This run uses the IHP SG13G2 PDK with a modified .lib file. The gates' delay, capacitance and power values were changed, so the results differ from those of the original IHP SG13G2. The other PDK files (.lef, .gds, wire RC) are unchanged.

[src/rtl/cache_fill_ctrl.sv]
// Miss/fill and full-invalidate sequencer for a set-associative cache.
// Optional: define CACHE_FILL_LFSR_VICTIM_EN to pick full-set victims from an 8-bit LFSR instead of round-robin.
module cache_fill_ctrl #(
  parameter int LINES  = 256,
  parameter int WAYS   = 4,
  parameter int AWID   = 32,
  parameter int DW     = 128,
  parameter int BEATS  = 4,
  parameter int TAGBIT = 14
) (
  input  logic                      clk,
  input  logic                      rst_n,
  input  logic                      miss_req,
  input  logic [AWID-1:0]           miss_adr,
  input  logic [WAYS-1:0]           way_valid,
  output logic                      miss_ack,
  output logic                      fill_err,
  input  logic                      inv_all,
  output logic                      inv_ack,
  output logic                      busy,
  output logic                      mem_req,
  output logic [AWID-1:0]           mem_adr,
  input  logic                      mem_gnt,
  input  logic                      mem_rvalid,
  input  logic [DW-1:0]             mem_rdata,
  input  logic                      mem_rerr,
  output logic                      wr_en,
  output logic [$clog2(WAYS)-1:0]   wr_way,
  output logic [$clog2(LINES)-1:0]  wr_ndx,
  output logic [$clog2(BEATS)-1:0]  wr_beat,
  output logic [DW-1:0]             wr_data,
  output logic                      tag_we,
  output logic [AWID-TAGBIT-1:0]    tag_out,
  output logic                      valid_set,
  output logic [WAYS-1:0]           valid_clr
);

  localparam int WAYW  = $clog2(WAYS);
  localparam int NDXW  = $clog2(LINES);
  localparam int BEATW = $clog2(BEATS);
  localparam int TAGW  = AWID - TAGBIT;
  localparam int OFFW  = TAGBIT - NDXW;
  localparam logic [AWID-1:0] OFF_MASK = {{(AWID-OFFW){1'b0}}, {OFFW{1'b1}}};

  typedef enum logic [2:0] {
    S_IDLE = 3'd0,
    S_REQ  = 3'd1,
    S_FILL = 3'd2,
    S_DONE = 3'd3,
    S_ERR  = 3'd4,
    S_INV  = 3'd5
  } state_t;

  function automatic logic [WAYS-1:0] f_onehot(input logic [WAYW-1:0] way);
    f_onehot      = '0;
    f_onehot[way] = 1'b1;
  endfunction

  state_t            r_state;
  state_t            w_state_nxt;
  logic [BEATW-1:0]  r_beat_cnt;
  logic [BEATW-1:0]  w_beat_cnt_nxt;
  logic [AWID-1:0]   w_adr_line;
  logic              w_free_found;
  logic [WAYW-1:0]   w_free_way;
  logic [WAYW-1:0]   w_repl_way;
  logic [WAYW-1:0]   w_victim;
  logic              w_victim_sel;

  logic              w_miss_ack_nxt;
  logic              w_fill_err_nxt;
  logic              w_inv_ack_nxt;
  logic              w_mem_req_nxt;
  logic [AWID-1:0]   w_mem_adr_nxt;
  logic              w_wr_en_nxt;
  logic [WAYW-1:0]   w_wr_way_nxt;
  logic [NDXW-1:0]   w_wr_ndx_nxt;
  logic [BEATW-1:0]  w_wr_beat_nxt;
  logic [DW-1:0]     w_wr_data_nxt;
  logic              w_tag_we_nxt;
  logic [TAGW-1:0]   w_tag_out_nxt;
  logic              w_valid_set_nxt;
  logic [WAYS-1:0]   w_valid_clr_nxt;

  assign w_adr_line   = miss_adr & ~OFF_MASK;
  assign w_free_found = ~&way_valid;
  assign w_victim     = w_free_found ? w_free_way : w_repl_way;

  // Lowest-numbered invalid way at the miss set.
  always_comb begin
    w_free_way = '0;
    for (int i = WAYS - 1; i >= 0; i--) begin
      w_free_way = way_valid[i] ? w_free_way : WAYW'(i);
    end
  end

`ifdef CACHE_FILL_LFSR_VICTIM_EN
  logic [7:0] r_lfsr;

  assign w_repl_way = r_lfsr[WAYW-1:0];

  // Galois LFSR x^8+x^6+x^5+x^4+1, stepped once per accepted miss.
  always_ff @(posedge clk or negedge rst_n) begin
    if (!rst_n) begin
      r_lfsr <= 8'h01;
    end else if (w_victim_sel) begin
      r_lfsr <= r_lfsr[0] ? ((r_lfsr >> 1) ^ 8'hB8) : (r_lfsr >> 1);
    end else begin
      r_lfsr <= r_lfsr;
    end
  end
`else
  logic [WAYW-1:0] r_rr;

  assign w_repl_way = r_rr;

  // Round-robin pointer advances only when a fully valid set forces replacement.
  always_ff @(posedge clk or negedge rst_n) begin
    if (!rst_n) begin
      r_rr <= '0;
    end else if (w_victim_sel && !w_free_found) begin
      r_rr <= r_rr + WAYW'(1);
    end else begin
      r_rr <= r_rr;
    end
  end
`endif

  // Next-state and next-output decode; every output is registered from these.
  always_comb begin
    w_state_nxt     = r_state;
    w_beat_cnt_nxt  = r_beat_cnt;
    w_victim_sel    = 1'b0;
    w_miss_ack_nxt  = 1'b0;
    w_fill_err_nxt  = 1'b0;
    w_inv_ack_nxt   = 1'b0;
    w_mem_req_nxt   = 1'b0;
    w_mem_adr_nxt   = mem_adr;
    w_wr_en_nxt     = 1'b0;
    w_wr_way_nxt    = wr_way;
    w_wr_ndx_nxt    = wr_ndx;
    w_wr_beat_nxt   = wr_beat;
    w_wr_data_nxt   = wr_data;
    w_tag_we_nxt    = 1'b0;
    w_tag_out_nxt   = tag_out;
    w_valid_set_nxt = 1'b0;
    w_valid_clr_nxt = '0;
    case (r_state)
      S_IDLE: begin
        // The ack cycle is skipped so a still-held request is not taken twice.
        if (miss_ack || inv_ack) begin
          w_state_nxt = S_IDLE;
        end else if (inv_all) begin
          w_state_nxt     = S_INV;
          w_wr_ndx_nxt    = '0;
          w_valid_clr_nxt = {WAYS{1'b1}};
        end else if (miss_req) begin
          w_state_nxt     = S_REQ;
          w_victim_sel    = 1'b1;
          w_beat_cnt_nxt  = '0;
          w_mem_req_nxt   = 1'b1;
          w_mem_adr_nxt   = w_adr_line;
          w_wr_way_nxt    = w_victim;
          w_wr_ndx_nxt    = w_adr_line[TAGBIT-1:OFFW];
          w_tag_out_nxt   = w_adr_line[AWID-1:TAGBIT];
          w_valid_clr_nxt = f_onehot(w_victim);
        end else begin
          w_state_nxt = S_IDLE;
        end
      end
      S_REQ: begin
        if (mem_gnt) begin
          w_state_nxt   = S_FILL;
          w_mem_req_nxt = 1'b0;
        end else begin
          w_state_nxt   = S_REQ;
          w_mem_req_nxt = 1'b1;
        end
      end
      S_FILL: begin
        if (mem_rvalid && mem_rerr) begin
          w_state_nxt    = S_ERR;
          w_beat_cnt_nxt = '0;
        end else if (mem_rvalid) begin
          w_wr_en_nxt    = 1'b1;
          w_wr_beat_nxt  = r_beat_cnt;
          w_wr_data_nxt  = mem_rdata;
          w_beat_cnt_nxt = r_beat_cnt + BEATW'(1);
          if (r_beat_cnt == BEATW'(BEATS - 1)) begin
            w_state_nxt     = S_DONE;
            w_tag_we_nxt    = 1'b1;
            w_valid_set_nxt = 1'b1;
          end else begin
            w_state_nxt = S_FILL;
          end
        end else begin
          w_state_nxt = S_FILL;
        end
      end
      S_DONE: begin
        w_state_nxt    = S_IDLE;
        w_miss_ack_nxt = 1'b1;
      end
      S_ERR: begin
        w_state_nxt    = S_IDLE;
        w_miss_ack_nxt = 1'b1;
        w_fill_err_nxt = 1'b1;
      end
      S_INV: begin
        if (wr_ndx == NDXW'(LINES - 1)) begin
          w_state_nxt   = S_IDLE;
          w_inv_ack_nxt = 1'b1;
        end else begin
          w_state_nxt     = S_INV;
          w_wr_ndx_nxt    = wr_ndx + NDXW'(1);
          w_valid_clr_nxt = {WAYS{1'b1}};
        end
      end
      default: begin
        w_state_nxt = S_IDLE;
      end
    endcase
  end

  // State, beat counter and output registers.
  always_ff @(posedge clk or negedge rst_n) begin
    if (!rst_n) begin
      r_state    <= S_IDLE;
      r_beat_cnt <= '0;
      miss_ack   <= 1'b0;
      fill_err   <= 1'b0;
      inv_ack    <= 1'b0;
      busy       <= 1'b0;
      mem_req    <= 1'b0;
      mem_adr    <= '0;
      wr_en      <= 1'b0;
      wr_way     <= '0;
      wr_ndx     <= '0;
      wr_beat    <= '0;
      wr_data    <= '0;
      tag_we     <= 1'b0;
      tag_out    <= '0;
      valid_set  <= 1'b0;
      valid_clr  <= '0;
    end else begin
      r_state    <= w_state_nxt;
      r_beat_cnt <= w_beat_cnt_nxt;
      miss_ack   <= w_miss_ack_nxt;
      fill_err   <= w_fill_err_nxt;
      inv_ack    <= w_inv_ack_nxt;
      busy       <= (w_state_nxt != S_IDLE);
      mem_req    <= w_mem_req_nxt;
      mem_adr    <= w_mem_adr_nxt;
      wr_en      <= w_wr_en_nxt;
      wr_way     <= w_wr_way_nxt;
      wr_ndx     <= w_wr_ndx_nxt;
      wr_beat    <= w_wr_beat_nxt;
      wr_data    <= w_wr_data_nxt;
      tag_we     <= w_tag_we_nxt;
      tag_out    <= w_tag_out_nxt;
      valid_set  <= w_valid_set_nxt;
      valid_clr  <= w_valid_clr_nxt;
    end
  end

endmodule

[config.mk]
export PLATFORM = ihp-sg13g2
export DESIGN_NAME = cache_fill_ctrl
export DESIGN_NICKNAME = d
export VERILOG_FILES = /design/src/rtl/cache_fill_ctrl.sv
export SDC_FILE = /design/constraint.sdc
export NUM_CORES = 1
export LEC_CHECK = 0
export BUFFER_PORTS_ARGS = -buffer_cell sg13g2_buf_2
export CORE_AREA = 17 17 183 186
export CTS_CLUSTER_DIAMETER = 30
export CTS_CLUSTER_SIZE = 7
export DETAILED_ROUTE_END_ITERATION = 8
export DIE_AREA = 0 0 200 203
export LIB_FILES = /design/modified/sg13g2_stdcell_typ_1p20V_25C.lib
export PLACE_DENSITY_LB_ADDON = 0.2
export RECOVER_POWER = 25
export SYNTH_ARGS = -nofsm -noshare
export SYNTH_HDL_FRONTEND = slang
export SYNTH_SLANG_ARGS = --single-unit
[constraint.sdc]
create_clock -name clk -period 3.8 [get_ports clk]
set_clock_uncertainty 0.15 [all_clocks]
set_input_delay 0.19 -clock clk [delete_from_list [all_inputs] [get_ports clk]]
set_output_delay 0.19 -clock clk [all_outputs]
set_load 0.05 [all_outputs]
[ihp-sg13g2_excerpts/config.mk]
# Excerpt of ihp-sg13g2/config.mk
# The design's config.mk overrides what is set with ?=.
export DONT_USE_CELLS += \
sg13g2_lgcp_1 \
sg13g2_sighold \
sg13g2_slgcp_1 \
sg13g2_dfrbp_2
export IO_PLACER_V ?= Metal2
export IO_PLACER_H ?= Metal3
export CORE_MARGIN ?= 17.5
export PLACE_DENSITY ?= 0.65
export MIN_ROUTING_LAYER    ?= Metal2
export MAX_ROUTING_LAYER    ?= Metal5
[ihp-sg13g2_excerpts/tech.lef]
# Excerpt of ihp-sg13g2/lef/sg13g2_tech.lef
LAYER Metal1
  TYPE ROUTING ;
  DIRECTION HORIZONTAL ;
  PITCH 0.42 ;
  WIDTH 0.16 ;
END Metal1
LAYER Metal2
  TYPE ROUTING ;
  DIRECTION VERTICAL ;
  PITCH 0.48 ;
  WIDTH 0.20 ;
END Metal2
LAYER Metal3
  TYPE ROUTING ;
  DIRECTION HORIZONTAL ;
  PITCH 0.42 ;
  WIDTH 0.20 ;
END Metal3
LAYER Metal4
  TYPE ROUTING ;
  DIRECTION VERTICAL ;
  PITCH 0.48 ;
  WIDTH 0.20 ;
END Metal4
LAYER Metal5
  TYPE ROUTING ;
  DIRECTION HORIZONTAL ;
  PITCH 0.42 ;
  WIDTH 0.20 ;
END Metal5
# Excerpt of ihp-sg13g2/lef/sg13g2_stdcell.lef
SITE CoreSite
  CLASS CORE ;
  SIZE 0.48 BY 3.78 ;
END CoreSite
[ihp-sg13g2_excerpts/setRC.tcl]
# Excerpt of ihp-sg13g2/setRC.tcl
# kohm/um and pF/um, for estimates until the routed wires are extracted.
set_layer_rc -layer Metal2 -resistance 2.53519E-03 -capacitance 1.69121E-04
set_layer_rc -layer Metal3 -resistance 1.54329E-03 -capacitance 1.82832E-04
set_layer_rc -layer Metal4 -resistance 6.31424E-04 -capacitance 1.66454E-04
set_layer_rc -layer Metal5 -resistance 6.84051E-04 -capacitance 8.57431E-05
set_wire_rc -signal -resistance 2.07259E-03 -capacitance 1.73072E-04
set_wire_rc -clock -resistance 2.48603E-03 -capacitance 1.44812E-04
[ihp-sg13g2_excerpts/modified/cells.lib]
/* modified .lib (not the original values) */
/* An excerpt, not the whole library; the values are the modified ones that the flow read. It holds,
   for a selection of cell families, the type with the most instances after synthesis of run 1. It
   also covers part of the worst setup path after synthesis of run 1. Delay tables are given for
   some arcs of that path, cut to the rows and columns near its slews and loads. The other tables
   are samples, cut to their first index points. Everything else is left out. */
/* /design/modified/sg13g2_stdcell_typ_1p20V_25C.lib (modified) */
library (sg13g2_stdcell_typ_1p20V_25C) {
  delay_model : table_lookup;
  capacitive_load_unit (1,pf);
  leakage_power_unit : "1pW";
  time_unit : "1ns";
  voltage_unit : "1V";
  input_threshold_pct_fall : 50;
  input_threshold_pct_rise : 50;
  nom_voltage : 1.2;
  output_threshold_pct_fall : 50;
  output_threshold_pct_rise : 50;
  slew_lower_threshold_pct_fall : 20;
  slew_lower_threshold_pct_rise : 20;
  slew_upper_threshold_pct_fall : 80;
  slew_upper_threshold_pct_rise : 80;
  power_lut_template (POWER_7x7ds1) {
    variable_1 : input_transition_time;
    variable_2 : total_output_net_capacitance;
  }
  lu_table_template (TIMING_DELAY_7x7ds1) {
    variable_1 : input_net_transition;
    variable_2 : total_output_net_capacitance;
  }
  power_lut_template (passive_POWER_7x1ds1) {
    variable_1 : input_transition_time;
  }
  cell (sg13g2_a21oi_1) {
    area : 9.072;
    cell_leakage_power : 162.557;
    pin (Y) {
      direction : "output";
      function : "!((A1*A2)+B1)";
      timing () {
        related_pin : "A1";
        timing_sense : negative_unate;
        timing_type : combinational;
        cell_rise (TIMING_DELAY_7x7ds1) {
          index_1 ("0.0186, 0.0966, 0.174");
          index_2 ("0.001, 0.0234, 0.039");
          values ( \
            "0.0661434, 0.251971, 0.378918", \
            "0.102433, 0.297738, 0.425283", \
            "0.122299, 0.336217, 0.465385" \
          );
        }
      }
    }
    pin (A1) {
      direction : "input";
      capacitance : 0.0030742;
      rise_capacitance : 0.00304564;
      fall_capacitance : 0.00310276;
    }
    pin (A2) {
      direction : "input";
      capacitance : 0.00311048;
      rise_capacitance : 0.00315774;
      fall_capacitance : 0.00306322;
    }
    pin (B1) {
      direction : "input";
      capacitance : 0.00293586;
      rise_capacitance : 0.00300778;
      fall_capacitance : 0.00286395;
    }
  }
  cell (sg13g2_and4_1) {
    area : 14.5152;
    cell_leakage_power : 199.001;
    pin (X) {
      direction : "output";
      function : "(A*B*C*D)";
      timing () {
        related_pin : "A";
        timing_sense : positive_unate;
        timing_type : combinational;
        cell_rise (TIMING_DELAY_7x7ds1) {
          index_1 ("0.0186, 0.0966, 0.174");
          index_2 ("0.001, 0.0234");
          values ( \
            "0.141091, 0.243846", \
            "0.178386, 0.281992", \
            "0.208847, 0.31359" \
          );
        }
      }
    }
    pin (A) {
      direction : "input";
      capacitance : 0.00232237;
      rise_capacitance : 0.00230927;
      fall_capacitance : 0.00233548;
    }
    pin (B) {
      direction : "input";
      capacitance : 0.00244587;
      rise_capacitance : 0.00247965;
      fall_capacitance : 0.00241208;
    }
    pin (C) {
      direction : "input";
      capacitance : 0.00244137;
      rise_capacitance : 0.00248427;
      fall_capacitance : 0.00239846;
    }
    pin (D) {
      direction : "input";
      capacitance : 0.00244917;
      rise_capacitance : 0.00250132;
      fall_capacitance : 0.002397;
    }
  }
  cell (sg13g2_buf_1) {
    area : 7.2576;
    cell_leakage_power : 197.467;
    pin (X) {
      direction : "output";
      function : "A";
      timing () {
        related_pin : "A";
        timing_sense : positive_unate;
        timing_type : combinational;
        cell_fall (TIMING_DELAY_7x7ds1) {
          index_1 ("0.0966, 0.174");
          index_2 ("0.001, 0.0234");
          values ( \
            "0.153012, 0.254423", \
            "0.188704, 0.292601" \
          );
        }
      }
      internal_power () {
        related_pin : "A";
        rise_power (POWER_7x7ds1) {
          index_1 ("0.0186, 0.0966, 0.174");
          index_2 ("0.001, 0.0234, 0.039");
          values ( \
            "0.00611443, 0.00655313, 0.00654186", \
            "0.00582406, 0.00618365, 0.00626582", \
            "0.00586471, 0.0061285, 0.00613772" \
          );
        }
      }
    }
    pin (A) {
      direction : "input";
      capacitance : 0.00237656;
      rise_capacitance : 0.00240737;
      fall_capacitance : 0.00234575;
    }
  }
  cell (sg13g2_dfrbpq_1) {
    area : 48.9888;
    cell_leakage_power : 730.038;
    pin (Q) {
      direction : "output";
      function : "IQ";
      timing () {
        related_pin : "CLK";
        timing_sense : non_unate;
        timing_type : rising_edge;
        cell_rise (TIMING_DELAY_7x7ds1) {
          index_1 ("0.0186, 0.0966, 0.174");
          index_2 ("0.039, 0.0648");
          values ( \
            "0.368172, 0.468071", \
            "0.421356, 0.520758", \
            "0.456853, 0.556239" \
          );
        }
      }
    }
    pin (CLK) {
      direction : "input";
      capacitance : 0.00271429;
      rise_capacitance : 0.00290996;
      fall_capacitance : 0.002486;
      internal_power () {
        rise_power (passive_POWER_7x1ds1) {
          index_1 ("0.0186, 0.0966");
          values ( \
            "0.00751182, 0.00724914" \
          );
        }
      }
    }
    pin (D) {
      direction : "input";
      capacitance : 0.00139123;
      rise_capacitance : 0.00138134;
      fall_capacitance : 0.00140113;
    }
    pin (RESET_B) {
      direction : "input";
      capacitance : 0.00498493;
      rise_capacitance : 0.00499466;
      fall_capacitance : 0.00497681;
    }
    ff (IQ,IQN) {
      clear : "RESET_B'";
      clocked_on : "CLK";
      next_state : "D";
    }
  }
  cell (sg13g2_inv_1) {
    area : 5.4432;
    cell_leakage_power : 81.9042;
    pin (Y) {
      direction : "output";
      function : "!(A)";
      timing () {
        related_pin : "A";
        timing_sense : negative_unate;
        timing_type : combinational;
        cell_rise (TIMING_DELAY_7x7ds1) {
          index_1 ("0.0186, 0.0966, 0.174");
          index_2 ("0.001, 0.0234");
          values ( \
            "0.0220042, 0.0908397", \
            "0.0426217, 0.136296", \
            "0.0529215, 0.172302" \
          );
        }
      }
    }
    pin (A) {
      direction : "input";
      capacitance : 0.00326889;
      rise_capacitance : 0.00332789;
      fall_capacitance : 0.00320991;
    }
  }
  cell (sg13g2_mux2_1) {
    area : 18.144;
    cell_leakage_power : 315.314;
    pin (X) {
      direction : "output";
      function : "(!S*A0)+(S*A1)";
      timing () {
        related_pin : "A0";
        timing_sense : positive_unate;
        timing_type : combinational;
        cell_rise (TIMING_DELAY_7x7ds1) {
          index_1 ("0.0186, 0.0966, 0.174");
          index_2 ("0.001, 0.0234, 0.039");
          values ( \
            "0.134529, 0.254782, 0.330369", \
            "0.195002, 0.315822, 0.391573", \
            "0.236154, 0.358494, 0.434489" \
          );
        }
      }
      internal_power () {
        related_pin : "S";
        rise_power (POWER_7x7ds1) {
          index_1 ("0.0186, 0.0966");
          index_2 ("0.001, 0.0234, 0.039");
          values ( \
            "0.0058999, 0.00614729, 0.00616517", \
            "0.00584053, 0.00607537, 0.00611333" \
          );
        }
      }
    }
    pin (A0) {
      direction : "input";
      capacitance : 0.00266933;
      rise_capacitance : 0.00271009;
      fall_capacitance : 0.00262856;
    }
    pin (A1) {
      direction : "input";
      capacitance : 0.00276923;
      rise_capacitance : 0.00280982;
      fall_capacitance : 0.00272863;
    }
    pin (S) {
      direction : "input";
      capacitance : 0.0048483;
      rise_capacitance : 0.00489273;
      fall_capacitance : 0.00480387;
    }
  }
  cell (sg13g2_nand3_1) {
    area : 9.072;
    cell_leakage_power : 88.9285;
    pin (Y) {
      direction : "output";
      function : "!(A*B*C)";
      timing () {
        related_pin : "B";
        timing_sense : negative_unate;
        timing_type : combinational;
        cell_fall (TIMING_DELAY_7x7ds1) {
          index_1 ("0.174, 0.3294, 0.6408");
          index_2 ("0.001, 0.0234, 0.039");
          values ( \
            "0.160085, 0.422654, 0.580524", \
            "0.19844, 0.512155, 0.682282", \
            "0.251586, 0.656844, 0.854244" \
          );
        }
      }
      timing () {
        related_pin : "C";
        timing_sense : negative_unate;
        timing_type : combinational;
        cell_rise (TIMING_DELAY_7x7ds1) {
          index_1 ("0.174, 0.3294, 0.6408");
          index_2 ("0.001, 0.0234");
          values ( \
            "0.131604, 0.290829", \
            "0.170409, 0.384448", \
            "0.220426, 0.52171" \
          );
        }
      }
    }
    pin (A) {
      direction : "input";
      capacitance : 0.0025054;
      rise_capacitance : 0.00253669;
      fall_capacitance : 0.00247411;
    }
    pin (B) {
      direction : "input";
      capacitance : 0.00261826;
      rise_capacitance : 0.00270997;
      fall_capacitance : 0.00252654;
    }
    pin (C) {
      direction : "input";
      capacitance : 0.00259188;
      rise_capacitance : 0.00269722;
      fall_capacitance : 0.00248654;
    }
  }
  cell (sg13g2_nand4_1) {
    area : 10.8864;
    pin (Y) {
      direction : "output";
      function : "!(A*B*C*D)";
      timing () {
        related_pin : "D";
        timing_sense : negative_unate;
        timing_type : combinational;
        cell_fall (TIMING_DELAY_7x7ds1) {
          index_1 ("0.3294, 0.6408");
          index_2 ("0.001, 0.0234, 0.039");
          values ( \
            "0.253133, 0.587665, 0.797741", \
            "0.311472, 0.701146, 0.925618" \
          );
        }
      }
    }
    pin (A) {
      direction : "input";
      capacitance : 0.0024978;
      rise_capacitance : 0.00252515;
      fall_capacitance : 0.00247043;
    }
    pin (B) {
      direction : "input";
      capacitance : 0.002619;
      rise_capacitance : 0.00270307;
      fall_capacitance : 0.00253491;
    }
    pin (C) {
      direction : "input";
      capacitance : 0.00263529;
      rise_capacitance : 0.00273043;
      fall_capacitance : 0.00254016;
    }
    pin (D) {
      direction : "input";
      capacitance : 0.00260943;
      rise_capacitance : 0.0027155;
      fall_capacitance : 0.00250336;
    }
  }
  cell (sg13g2_nor2b_1) {
    area : 9.072;
    cell_leakage_power : 162.823;
    pin (Y) {
      direction : "output";
      function : "!(A+!B_N)";
    }
    pin (A) {
      direction : "input";
      capacitance : 0.00382976;
      rise_capacitance : 0.00392657;
      fall_capacitance : 0.00373295;
    }
    pin (B_N) {
      direction : "input";
      capacitance : 0.00296837;
      rise_capacitance : 0.00300793;
      fall_capacitance : 0.00292882;
    }
  }
  cell (sg13g2_nor3_1) {
    area : 9.072;
    pin (Y) {
      direction : "output";
      function : "!(A+B+C)";
      timing () {
        related_pin : "B";
        timing_sense : negative_unate;
        timing_type : combinational;
        cell_rise (TIMING_DELAY_7x7ds1) {
          index_1 ("0.0966, 0.174");
          index_2 ("0.001, 0.0234");
          values ( \
            "0.127357, 0.39454", \
            "0.148398, 0.429176" \
          );
        }
      }
    }
    pin (A) {
      direction : "input";
      capacitance : 0.00394438;
      rise_capacitance : 0.00389087;
      fall_capacitance : 0.00399788;
    }
    pin (B) {
      direction : "input";
      capacitance : 0.00395916;
      rise_capacitance : 0.00394657;
      fall_capacitance : 0.00397176;
    }
    pin (C) {
      direction : "input";
      capacitance : 0.00379738;
      rise_capacitance : 0.0038988;
      fall_capacitance : 0.00369596;
    }
  }
  cell (sg13g2_o21ai_1) {
    area : 9.072;
    cell_leakage_power : 243.149;
    pin (Y) {
      direction : "output";
      function : "!((A1+A2)*B1)";
      timing () {
        related_pin : "A1";
        timing_sense : negative_unate;
        timing_type : combinational;
        cell_rise (TIMING_DELAY_7x7ds1) {
          index_1 ("0.0186, 0.0966");
          index_2 ("0.001, 0.0234");
          values ( \
            "0.082215, 0.275061", \
            "0.117278, 0.314919" \
          );
        }
      }
    }
    pin (A1) {
      direction : "input";
      capacitance : 0.00367499;
      rise_capacitance : 0.00377596;
      fall_capacitance : 0.00357402;
    }
    pin (A2) {
      direction : "input";
      capacitance : 0.00364125;
      rise_capacitance : 0.00384502;
      fall_capacitance : 0.00343749;
    }
    pin (B1) {
      direction : "input";
      capacitance : 0.0034985;
      rise_capacitance : 0.00359659;
      fall_capacitance : 0.00340041;
    }
  }
  cell (sg13g2_or2_1) {
    area : 9.072;
    cell_leakage_power : 132.129;
    pin (X) {
      direction : "output";
      function : "(A+B)";
      timing () {
        related_pin : "A";
        timing_sense : positive_unate;
        timing_type : combinational;
        cell_rise (TIMING_DELAY_7x7ds1) {
          index_1 ("0.0186, 0.0966");
          index_2 ("0.001, 0.0234, 0.039");
          values ( \
            "0.0930051, 0.201863, 0.273527", \
            "0.154325, 0.264046, 0.335798" \
          );
        }
      }
    }
    pin (A) {
      direction : "input";
      capacitance : 0.00306125;
      rise_capacitance : 0.00304953;
      fall_capacitance : 0.00307296;
    }
    pin (B) {
      direction : "input";
      capacitance : 0.00284843;
      rise_capacitance : 0.00291271;
      fall_capacitance : 0.00278413;
    }
  }
  cell (sg13g2_tielo) {
    area : 7.2576;
    cell_leakage_power : 71.153;
    pin (L_LO) {
      direction : "output";
      function : "0";
    }
  }
  cell (sg13g2_xnor2_1) {
    area : 14.5152;
    cell_leakage_power : 183.081;
    pin (Y) {
      direction : "output";
      function : "!(A^B)";
      timing () {
        related_pin : "A";
        timing_sense : non_unate;
        timing_type : combinational;
        cell_rise (TIMING_DELAY_7x7ds1) {
          index_1 ("0.0186, 0.0966, 0.174");
          index_2 ("0.001, 0.0234");
          values ( \
            "0.0810502, 0.277758", \
            "0.122087, 0.325689", \
            "0.14758, 0.367087" \
          );
        }
      }
    }
    pin (A) {
      direction : "input";
      capacitance : 0.00612775;
      rise_capacitance : 0.00616393;
      fall_capacitance : 0.00609157;
    }
    pin (B) {
      direction : "input";
      capacitance : 0.00554626;
      rise_capacitance : 0.00556947;
      fall_capacitance : 0.00552304;
    }
  }
}
The following results are with the modified .lib, not the original.
# == Use of the excerpt's cells after synthesis of run 1 ==
# synth_cells_by_type
cell,count,area_um2
dfrbpq_1,184,9013.9
mux2_1,150,2721.6
buf_1,29,210.5
o21ai_1,18,163.3
nand3_1,17,154.2
inv_1,15,81.6
nor2b_1,10,90.7
nor3_1,9,81.6
a21oi_1,7,63.5
nand4_1,5,54.4
and4_1,3,43.5
or2_1,2,18.1
xnor2_1,1,14.5
tielo,1,7.3
types not in the excerpt (17),68,734.7
all cells,519,13453.6

# == Worst setup path after synthesis of run 1, arc by arc ==
# Ideal clock, no wire load.
# synth_launch
kind,reg2reg
launch_clock_arrival_ns,0.0000
# synth_path_arcs
cell,pins,edges,in_slew_ns,output_load_pF,arc_delay_ns,out_arrival_ns
dfrbpq_1,CLK -> Q,rise -> rise,0.0000,0.0644,0.4539,0.4539
nand3_1,B -> Y,rise -> fall,0.3716,0.0024,0.2252,0.6791
buf_1,A -> X,fall -> fall,0.1679,0.0184,0.2666,0.9457
nor3_1,B -> Y,fall -> rise,0.1216,0.0185,0.3467,1.2925
nand4_1,D -> Y,rise -> fall,0.3709,0.0025,0.2836,1.5761
nand3_1,C -> Y,fall -> rise,0.2008,0.0014,0.1412,1.7172
# synth_capture
arrival_ns,1.7172
required_ns,3.4532
slack_ns,1.7360

The following results are with the modified .lib, not the original.
==> summary.md, run 1 <==
| Metric | Value |
|---|---|
| Status | finished, violations left |
| Violated checks | max-fanout violations |
| Total overflow reported by the global router | 0 |
| Gate count of the mapped netlist | 519 |
| Seq cells post-synth | 184 |
| TritonCTS Buffers | 49 |
| Multi-input combinational cell area | 3830 um2 |
| Main area contributors after synthesis | sg13g2_dfrbpq_1, sg13g2_mux2_1, sg13g2_buf_1 |
| Highest fanout seen on the critical path | 8 |
| Resize count post-CTS | 0 |
| Detailed router's first-iteration violation count | 330 |
| TritonCTS Sinks | 184 |
| NetSw | 3263 uW |
| Total internal power | 4955 uW |
| Data required time at the worst endpoint | 4240 ps |
| Total Die Area | 40600 um2 |
| Via Count | 6670 |
| CTS Buffer Depth | 3 |
| Sequential fraction of the synthesis area | 0.6700 |
| Count of boundary I/O pins | 373 |
| Leak pwr | 0.9168 uW |
| Drt via density | 5.918 |
| Fraction of final layout cells sized beyond drive strength 1 | 0.3123 |
| Type of the setup path with the least slack | flip-flop to flip-flop |
| Number of violations of the max-capacitance limit | 0 |
| Final wirelength | 40210 um |
| Initial core utilization | 0.4885 |
| Summed instance area of the synthesized netlist | 13450 um2 |
| Maximum operating frequency | 305.1 MHz |
| Remaining max-slew budget at the tightest pin | 0.6858 |
| HPWL reported at the end of detailed placement | 26820 um |
| Unrepaired setup endpoints after global routing | false |
| Post-placement worst setup slack | 796.8 ps |
| Filler cells | 975 |
| Most common library cell in the layout ignoring fill and taps | sg13g2_buf_2 |
| Signed area change from the synthesized netlist to the final layout | 56.18% |
| Clock network latency to the later pin of the worst-skew pair | 760 ps |
| Max-slew violation count | 0 |
| Final count of hold timing violations | 0 |
| Placeable core area | 27540 um2 |
| Total negative slack for setup checks | 0 ps |
| Avg Synthesized Cell Area | 25.92 um2 |
| Largest net degree at the start of global routing | 17 |
| Pins over their fanout limit | 1 |
| Number of diodes added for antenna fixing | 0 |
| Transition at the pin with the smallest max-transition slack | 787.8 ps |
| Switching power share of the total | 0.3970 |
| WL per Instance | 35.68 um |
| Number of well-tap cells placed | 0 |
| Cell area after layout | 21010 um2 |
| Period minus WS final | 3278 ps |
| Max H-tree Level | 5 |
| Length of the first detailed-routing pass in iterations | 5 |
| RD Place Congestion | 0.6494 |
| Register area | 9014 um2 |
| Total cell area at the placement stage | 16720 um2 |
| Post-CTS setup buffer count | 0 |
| Worst min path class | primary input to flip-flop |
| First-pass GRT wire length | 58130 um |
| Maximum vdd drop | 5.228 mV |
| Data arrival at the endpoint of the critical path | 3710 ps |
| Vertical extent of the die | 203 um |
| Number of nets in the layout | 1292 |
| Via count of the first global-routing pass | 6992 |
| Count of yosys warnings during synthesis | 1 |
| I/O Buffers | 360 |
| Number of placement rows | 44 |
| Clock tree from TritonCTS | built |
| Residual DRC | 0 |
| Top cell type by total area after synthesis | sg13g2_dfrbpq_1 |
| Area share of the largest cell type after synthesis | 0.6700 |
| Endpoints failing setup | 0 |
| Total Routing Usage GR | 0.1283 |
| Critical path launch point type | flip-flop |
| Clock-pin slew on the worst setup and hold paths | 50 ps |
| Power per unit of standard cell area | 391.1 nW/um2 |
| Critical path endpoint category | flip-flop |
| Number of antenna violations at the first check in global routing | 0 |
| Combinational fraction of design power | 0.390 |
| Root cell of the clock tree | sg13g2_buf_8 |
| Commonest cells after routing, fill and taps aside | sg13g2_buf_2, sg13g2_dfrbpq_1, sg13g2_dlygate4sd3_1 |
| Die Span X | 200 um |
| Sequential power share | 0.364 |
| Post-route ant nets | 0 |
| Fraction of the cycle the final worst path needs | 0.8625 |
| Worst-case setup margin in the final layout | 522.4 ps |
| Clk network pwr share | 0.246 |
| Count of distinct cell types in the synthesized netlist | 31 |
==> stage by stage <==
step | power (uW) | hold slack [ps] | utilization | instances
2_1_floorplan | 4976 | 174.8 | - | 524
3_3_place_gp | 6000 | 244.9 | 0.6071 | 896
3_5_place_dp | 6055 | 255.1 | 0.6071 | 896
4_1_cts | 8215 | 244.5 | 0.7675 | 1127
5_1_grt | 8499 | 228.6 | 0.7629 | 1127
6_report | 8219 | 272.4 | 0.7629 | 1127
==> final timing paths <==
kind                                    start           end  slack (ps)  cells after the start
worst max-delay path               r_state[2]  valid_clr[0]         520                      7
worst min-delay path            mem_rdata[33]   wr_data[33]         270                      3
worst max register to register     r_state[2]  valid_clr[0]         520                      7
worst min register to register      wr_way[0]     wr_way[0]         280                      2
max in group asynchronous               rst_n   wr_data[45]        1370                      5
min in group asynchronous               rst_n       inv_ack         590                      2
==> state kept, by name (all words and copies together) (netlist names) <==
| signal | flops |
|---|---|
| busy | 1 |
| fill_err | 1 |
| inv_ack | 1 |
| mem_adr | 8 |
| mem_req | 1 |
| miss_ack | 1 |
| r_beat_cnt | 2 |
| r_rr | 2 |
| r_state | 3 |
| tag_out | 18 |
| valid_clr | 4 |
| valid_set | 1 |
| wr_beat | 2 |
| wr_data | 128 |
| wr_en | 1 |
| wr_ndx | 8 |
| wr_way | 2 |
==> power by group through the flow <==
stage          Sequential [uW]  Combinational (uW)  Clock [uW]
2_1_floorplan             4240                 732           0
3_3_place_gp              2960                3040           0
4_1_cts                   2960                3230        2020
6_report                  2990                3210        2020
3_5_place_dp              2980                3070           0
5_1_grt                   3050                3330        2120
==> Yosys cell counts, drive strengths merged <==
library cell    n
mux2          150
xnor2           1
or2             2
nand3b          4
buf            52
a221oi          1
xor2            1
tielo           1
and4            3
or4             1
dfrbpq        184
and2            2
nor3           10
nand2          15
o21ai          18
and3            2
nand2b          4
a21oi           7
or3             1
nor4            1
nand3          17
nor2b          10
nand4           5
a22oi           4
inv            15
nor2            8
==> cell families after synthesis <==
logic type	Yosys count	share of synthesized area
AOI/OAI and AO/OA	30	0.02116
DFF	184	0.6700
xor gates and xnor gates	2	0.002158
buffers and inverters	67	0.04450
other	1	0.0005395
muxes	150	0.2023
and+or+nand+nor	85	0.05934
==> cell type report <==
cell class	count	share of cell area
sequential	184	0.4290
timing repair buffer	598	0.3077
multi-input combinational	267	0.1823
clock buffer	57	0.07504
inverter	15	0.003886
tie	6	0.002072
==> what timing repair did <==
item                                    in CTS  in global routing
hold buffers                               174                  0
endpoints found under the setup margin       0                  0
endpoints found under the hold margin      179                  0
==> routing by layer <==
layer   track usage  vias up  wire length, um
Metal5            0        -                0
Metal3       0.1823      228            16280
Metal4     0.007598        0             1588
Metal1            -     3153                -
Metal2       0.3394     3289            22340
==> critical path: stages (launching register included) <==
cell	delay (ps)
sg13g2_dfrbpq_1	340
sg13g2_nor2_1	160
sg13g2_buf_1	320
sg13g2_and4_1	340
sg13g2_dlygate4sd3_1	780
sg13g2_nand2_1	150
sg13g2_o21ai_1	150
sg13g2_dlygate4sd3_1	720
(Power assumes the default switching activity.)
==> inputs of run 2 (changes only) <==
Settings changed: REMOVE_ABC_BUFFERS set to 1.
The following results are with the modified .lib, not the original.
==> summary.md, run 2 (synthesis results as in run 1) <==
| Metric | Value |
|---|---|
| Post-placement worst setup slack | 929.3 ps |
| Count of boundary I/O pins | 373 |
| Data arrival at the endpoint of the critical path | 3650 ps |
| HPWL reported at the end of detailed placement | 25600 um |
| Fraction of the cycle the final worst path needs | 0.8469 |
| TritonCTS Buffers | 49 |
| CP most frequent cell | sg13g2_dlygate4sd3_1 |
| Signed area change from the synthesized netlist to the final layout | 56.41% |
| Clock tree from TritonCTS | built |
| Post-route total power | 8255 uW |
| Total Routing Usage GR | 0.1306 |
| WL per Instance | 36.36 um |
| Number of nets in the layout | 1292 |
| Slowest stage delay, CP | 770 ps |
| Length of the first detailed-routing pass in iterations | 4 |
| Max reg flops | 128 |
| Post-CTS setup buffer count | 0 |
| Max H-tree Level | 5 |
| Unrepaired setup endpoints after global routing | false |
| Buffers plus inverters on the worst setup path | 3 |
| Maximum vdd drop | 4.389 mV |
| Total cell area at the placement stage | 16740 um2 |
| Number of antenna violations at the first check in global routing | 0 |
| Initial core utilization | 0.4885 |
| RD Place Congestion | 0.6150 |
| Top Registers | wr_data x128, tag_out x18 |
| I/O Buffers | 360 |
| Total overflow reported by the global router | 0 |
| Root cell of the clock tree | sg13g2_buf_8 |
| Type of the setup path with the least slack | flip-flop to flip-flop |
| Via count of the first global-routing pass | 6966 |
| Violated checks | max-fanout violations |
| Transition at the pin with the smallest max-transition slack | 582.0 ps |
| Detailed router's first-iteration violation count | 378 |
| Resize count post-CTS | 0 |
| Top cell family by delay on the critical path | buffers and inverters |
| Reg with most FFs | wr_data |
| Master of the slowest instance on the critical path | sg13g2_dlygate4sd3_1 |
| Number of well-tap cells placed | 0 |
| Worst min path class | flip-flop to flip-flop |
| Final count of hold timing violations | 0 |
| Commonest cells after routing, fill and taps aside | sg13g2_buf_2, sg13g2_dfrbpq_1, sg13g2_dlygate4sd3_1 |
| First-pass GRT wire length | 59190 um |
| Cells traversed along the worst timing path | nor2_1 -> buf_1 -> and4_1 -> nand3_1 -> dlygate4sd3_1 -> o21ai_1 -> dlygate4sd3_1 |
| Number of diodes added for antenna fixing | 0 |
| Clock network latency to the later pin of the worst-skew pair | 750 ps |
| Placeable core area | 27540 um2 |
| Clock-pin slew on the worst setup and hold paths | 60 ps |
| Most common library cell in the layout ignoring fill and taps | sg13g2_buf_2 |
| Total negative slack for setup checks | 0 ps |
| Number of placement rows | 44 |
| Highest fanout seen on the critical path | 8 |
| Critical path launch point type | flip-flop |
| Remaining max-slew budget at the tightest pin | 0.7679 |
| Number of violations of the max-capacitance limit | 0 |
| Number of placed instances, taps included | 896 |
| Total Die Area | 40600 um2 |
| Pins over their fanout limit | 1 |
| Critical path endpoint category | flip-flop |
| Hold-fix buffer count after cts | 174 |
| Vertical extent of the die | 203 um |
| TritonCTS Sinks | 184 |
| Max-slew violation count | 0 |
| Final wirelength | 40980 um |
| Drt via density | 5.931 |
| Endpoints failing setup | 0 |
| Residual DRC | 0 |
| Fraction of final layout cells sized beyond drive strength 1 | 0.3274 |
| CTS Buffer Depth | 3 |
| Status | finished, violations left |
| Maximum operating frequency | 310.7 MHz |
| Cell area after layout | 21040 um2 |
| Post-route ant nets | 0 |
| Via Count | 6684 |
| Largest net degree at the start of global routing | 17 |
| Worst-case setup margin in the final layout | 581.8 ps |
| Final Instance Count excl. Fillers | 1127 |
| Data required time at the worst endpoint | 4230 ps |
| Die Span X | 200 um |
| Leak pwr | 0.9191 uW |
| Power per unit of standard cell area | 392.3 nW/um2 |
| Period minus WS final | 3218 ps |
==> run 2: stage by stage <==
stage / hold WS, ps / utilization
global placement: 247.9 / 0.6078
detailed placement: 246.4 / 0.6078
floorplan: 174.8 / -
CTS: 238.9 / 0.7682
global route: 262.3 / 0.7640
finish: 260.5 / 0.7640
==> run 2: final cells by class <==
type | count | area, um2
inverters | 15 | 81.65
flip-flops and latches | 184 | 9014
repair buffers | 598 | 6497
clock buffers | 57 | 1577
tie cells | 6 | 43.55
multi-input cells | 267 | 3830
fillers | 960 | 6499
==> run 2: per-layer routing <==
layer,routed length (um),up-vias,share of wire,global-route usage
Metal5,0,-,0,0
Metal4,1288,0,0.031,0.003317
Metal3,17260,194,0.42,0.1908
Metal2,22430,3345,0.55,0.3435
Metal1,-,3145,-,-
==> run 2: report_power, final <==
part	internal (uW)	switching [uW]
clock network	1400	635
registers	2600	385
logic	971	2270
total	4970	3290
==> run 2: final timing paths <==
kind / slack, ps / endpoint / cells after the start / startpoint
max: 580 / mem_adr[6] / 7 / r_state[2]
min: 260 / r_rr[1] / 1 / r_rr[1]
max reg2reg: 580 / mem_adr[6] / 7 / r_state[2]
min reg2reg: 260 / r_rr[1] / 1 / r_rr[1]
max in group asynchronous: 1330 / wr_data[123] / 5 / rst_n
min in group asynchronous: 590 / tag_out[9] / 2 / rst_n
==> inputs of run 3 (changes only) <==
Settings changed: ABC_AREA set to 1, CORE_AREA 17 17 183 186 to 17 17 196 199, DIE_AREA 0 0 200 203 to 0 0 213 216.
Clock period 3.8 ns to 2.7 ns, I/O delays scaled along.
The following results are with the modified .lib, not the original.
==> summary.md, run 3 <==
| Metric | Value |
|---|---|
| Status | finished, violations left |
| Violated checks | max-fanout violations |
| Sequential fraction of the synthesis area | 0.6648 |
| Number of diodes added for antenna fixing | 0 |
| Initial core utilization | 0.4274 |
| Data required time at the worst endpoint | 3140 ps |
| Via Count | 6392 |
| CTS Buffer Depth | 3 |
| Drt via density | 5.539 |
| Fraction of the cycle the final worst path needs | 0.9237 |
| Vertical extent of the die | 216 um |
| Die Span X | 213 um |
| Count of yosys warnings during synthesis | 1 |
| Critical path endpoint category | flip-flop |
| Unrepaired setup endpoints after global routing | false |
| Worst-case hold slack | 238.7 ps |
| Number of antenna violations at the first check in global routing | 0 |
| Type of the setup path with the least slack | flip-flop to flip-flop |
| Via count of the first global-routing pass | 6908 |
| Post-route ant nets | 0 |
| Cell area after layout | 21250 um2 |
| Commonest cells after routing, fill and taps aside | sg13g2_buf_2, sg13g2_dfrbpq_1, sg13g2_dlygate4sd3_1 |
| Seq cells post-synth | 184 |
| Gate count of the mapped netlist | 533 |
| Placeable core area | 31720 um2 |
| Fraction of final layout cells sized beyond drive strength 1 | 0.3631 |
| Clock network latency to the later pin of the worst-skew pair | 750 ps |
| Leak pwr | 1.218 uW |
| Reg with most FFs | wr_data |
| Top-count cell post-synth | sg13g2_dfrbpq_1 |
| Final Instance Count excl. Fillers | 1154 |
| Capturing point of the worst reg2reg path | mem_adr[7] |
| Worst min path class | primary input to flip-flop |
| Clock tree from TritonCTS | built |
| Summed instance area of the synthesized netlist | 13560 um2 |
| Root cell of the clock tree | sg13g2_buf_8 |
| Power per unit of standard cell area | 558.6 nW/um2 |
| Number of nets in the layout | 1319 |
| Worst Min Path Start | miss_adr[21] |
| HPWL reported at the end of detailed placement | 27780 um |
| Total negative slack for setup checks | 0 ps |
| Residual DRC | 0 |
| Cell depth of the worst flop-to-flop path | 8 |
| Final count of hold timing violations | 0 |
| I/O Buffers | 360 |
| Number of well-tap cells placed | 0 |
| Top cell type by total area after synthesis | sg13g2_dfrbpq_1 |
| Data arrival at the endpoint of the critical path | 2930 ps |
| Length of routed wiring on Metal2 | 21340 um |
| Total Routing Usage GR | 0.1107 |
| Pins over their fanout limit | 1 |
| Post-route total power | 11870 uW |
| Most common library cell in the layout ignoring fill and taps | sg13g2_buf_2 |
| Max reg flops | 128 |
| Total cell area at the placement stage | 16980 um2 |
| Largest net degree at the start of global routing | 17 |
| Count of distinct cell types in the synthesized netlist | 29 |
| Period minus WS final | 2494 ps |
| Top Registers | wr_data x128, tag_out x18 |
| First-pass GRT wire length | 56970 um |
| Clock-pin slew on the worst setup and hold paths | 50 ps |
| Number of placed instances, taps included | 928 |
| Setup crit end | mem_adr[7] |
| Total Die Area | 46010 um2 |
| Total overflow reported by the global router | 0 |
| RD Place Congestion | 0.6221 |
| Area share of the largest cell type after synthesis | 0.6648 |
| Number of violations of the max-capacitance limit | 0 |
| Detailed router's first-iteration violation count | 290 |
| Remaining max-slew budget at the tightest pin | 0.7939 |
| Count of boundary I/O pins | 373 |
| Avg Synthesized Cell Area | 25.44 um2 |
| TritonCTS Buffers | 49 |
| Critical path launch point type | flip-flop |
| Detailed-routed wire length on Metal3 | 17040 um |
| Maximum vdd drop | 6.951 mV |
| TritonCTS Sinks | 184 |
| Dominant register cell in the synthesized netlist | sg13g2_dfrbpq_1 |
| Routed wire length on Metal4 | 838 um |
| Transition at the pin with the smallest max-transition slack | 516.7 ps |
| Reg2Reg Setup Slack | 210 ps |
| Final wirelength | 39260 um |
| Main area contributors after synthesis | sg13g2_dfrbpq_1, sg13g2_mux2_1, sg13g2_o21ai_1 |
| WL per Instance | 34.02 um |
| Critical path origin | r_state[0] |
| Max H-tree Level | 5 |
| Max-slew violation count | 0 |
| Filler cells | 1343 |
| Start of the worst register-to-register path | r_state[0] |
| Synth top cells by count | sg13g2_dfrbpq_1, sg13g2_mux2_1, sg13g2_inv_1 |
| Signed area change from the synthesized netlist to the final layout | 56.70% |
| Highest fanout seen on the critical path | 5 |
| Endpoints failing setup | 0 |
| Maximum operating frequency | 400.9 MHz |
| Length of the first detailed-routing pass in iterations | 4 |
| Number of placement rows | 47 |
run 3: changes by cell type after synthesis, sizes merged, moves of 7 or more:
cell / before / now
nor2b: 10 / 3
nor3: 10 / 20
o21ai: 18 / 26
inv: 15 / 36
nand3: 17 / 7
buf: 52 / 45
nand2: 15 / 24
nor2: 8 / 17
run 3: worst max-delay path, cell delays in order (launching register included):
cell	delay, ps
sg13g2_dfrbpq_1	330
sg13g2_nor2_1	170
sg13g2_nand2_1	150
sg13g2_inv_1	100
sg13g2_nand3_1	220
sg13g2_buf_1	320
sg13g2_nand2_1	110
sg13g2_o21ai_1	70
sg13g2_dlygate4sd3_1	690
run 3: layer usage:
layer | track usage | share of wire | vias up
Metal5 | 0.0003039 | 0.0011 | -
Metal4 | 0.003090 | 0.021 | 8
Metal3 | 0.1707 | 0.43 | 132
Metal2 | 0.2795 | 0.54 | 3068
Metal1 | - | - | 3184
run 3: kinds of logic (layout without fill, tap and decap cells):
family / Yosys count / in the layout / synth area share
xor gates and xnor gates: 3 / 3 / 0.003212
AOI/OAI and AO/OA: 34 / 34 / 0.02355
DFF: 184 / 184 / 0.6648
other: 1 / 6 / 0.0005353
and+or+nand+nor: 78 / 78 / 0.04978
muxes: 152 / 152 / 0.2034
buffers and inverters: 81 / 697 / 0.05473
run 3: power breakdown:
part / switching (uW) / internal [uW]
clock: 867 / 1970
sequential: 549 / 3680
combinational: 3310 / 1490
total: 4730 / 7140
run 3: layout make-up:
cell class                 instances  area [um2]  area share
tie                                6       43.55    0.002050
multi-input combinational        267        3796      0.1787
sequential                       184        9014      0.4243
timing repair buffer             604        6619      0.3115
clock buffer                      57        1577     0.07421
inverter                          36       197.8    0.009308
run 3: metrics by stage:
stage	utilization	worst slack, ps
floorplan	-	-3733
global placement	0.5349	288.1
detailed placement	0.5352	182.5
CTS	0.6719	180.0
global route	0.6698	14.40
finish	0.6698	205.9
run 3: what timing repair did:
| item | 4_1_cts | 5_1_grt |
|---|---|---|
| resized for setup | 0 | 3 |
| setup endpoints to repair | 0 | 6 |
| hold buffers | 169 | 0 |
| endpoints found under the hold margin | 184 | 0 |
| setup buffers | 0 | 0 |
run 3: worst min-delay path by stage:
stage                  end  slack (ps)  cells after the start
5_1_grt        wr_data[59]         190                      3
6_report        tag_out[7]         240                      3
2_1_floorplan         busy         120                      0
3_5_place_dp    wr_beat[0]         250                      2
4_1_cts        wr_data[87]         190                      3
3_3_place_gp    wr_beat[1]         250                      2
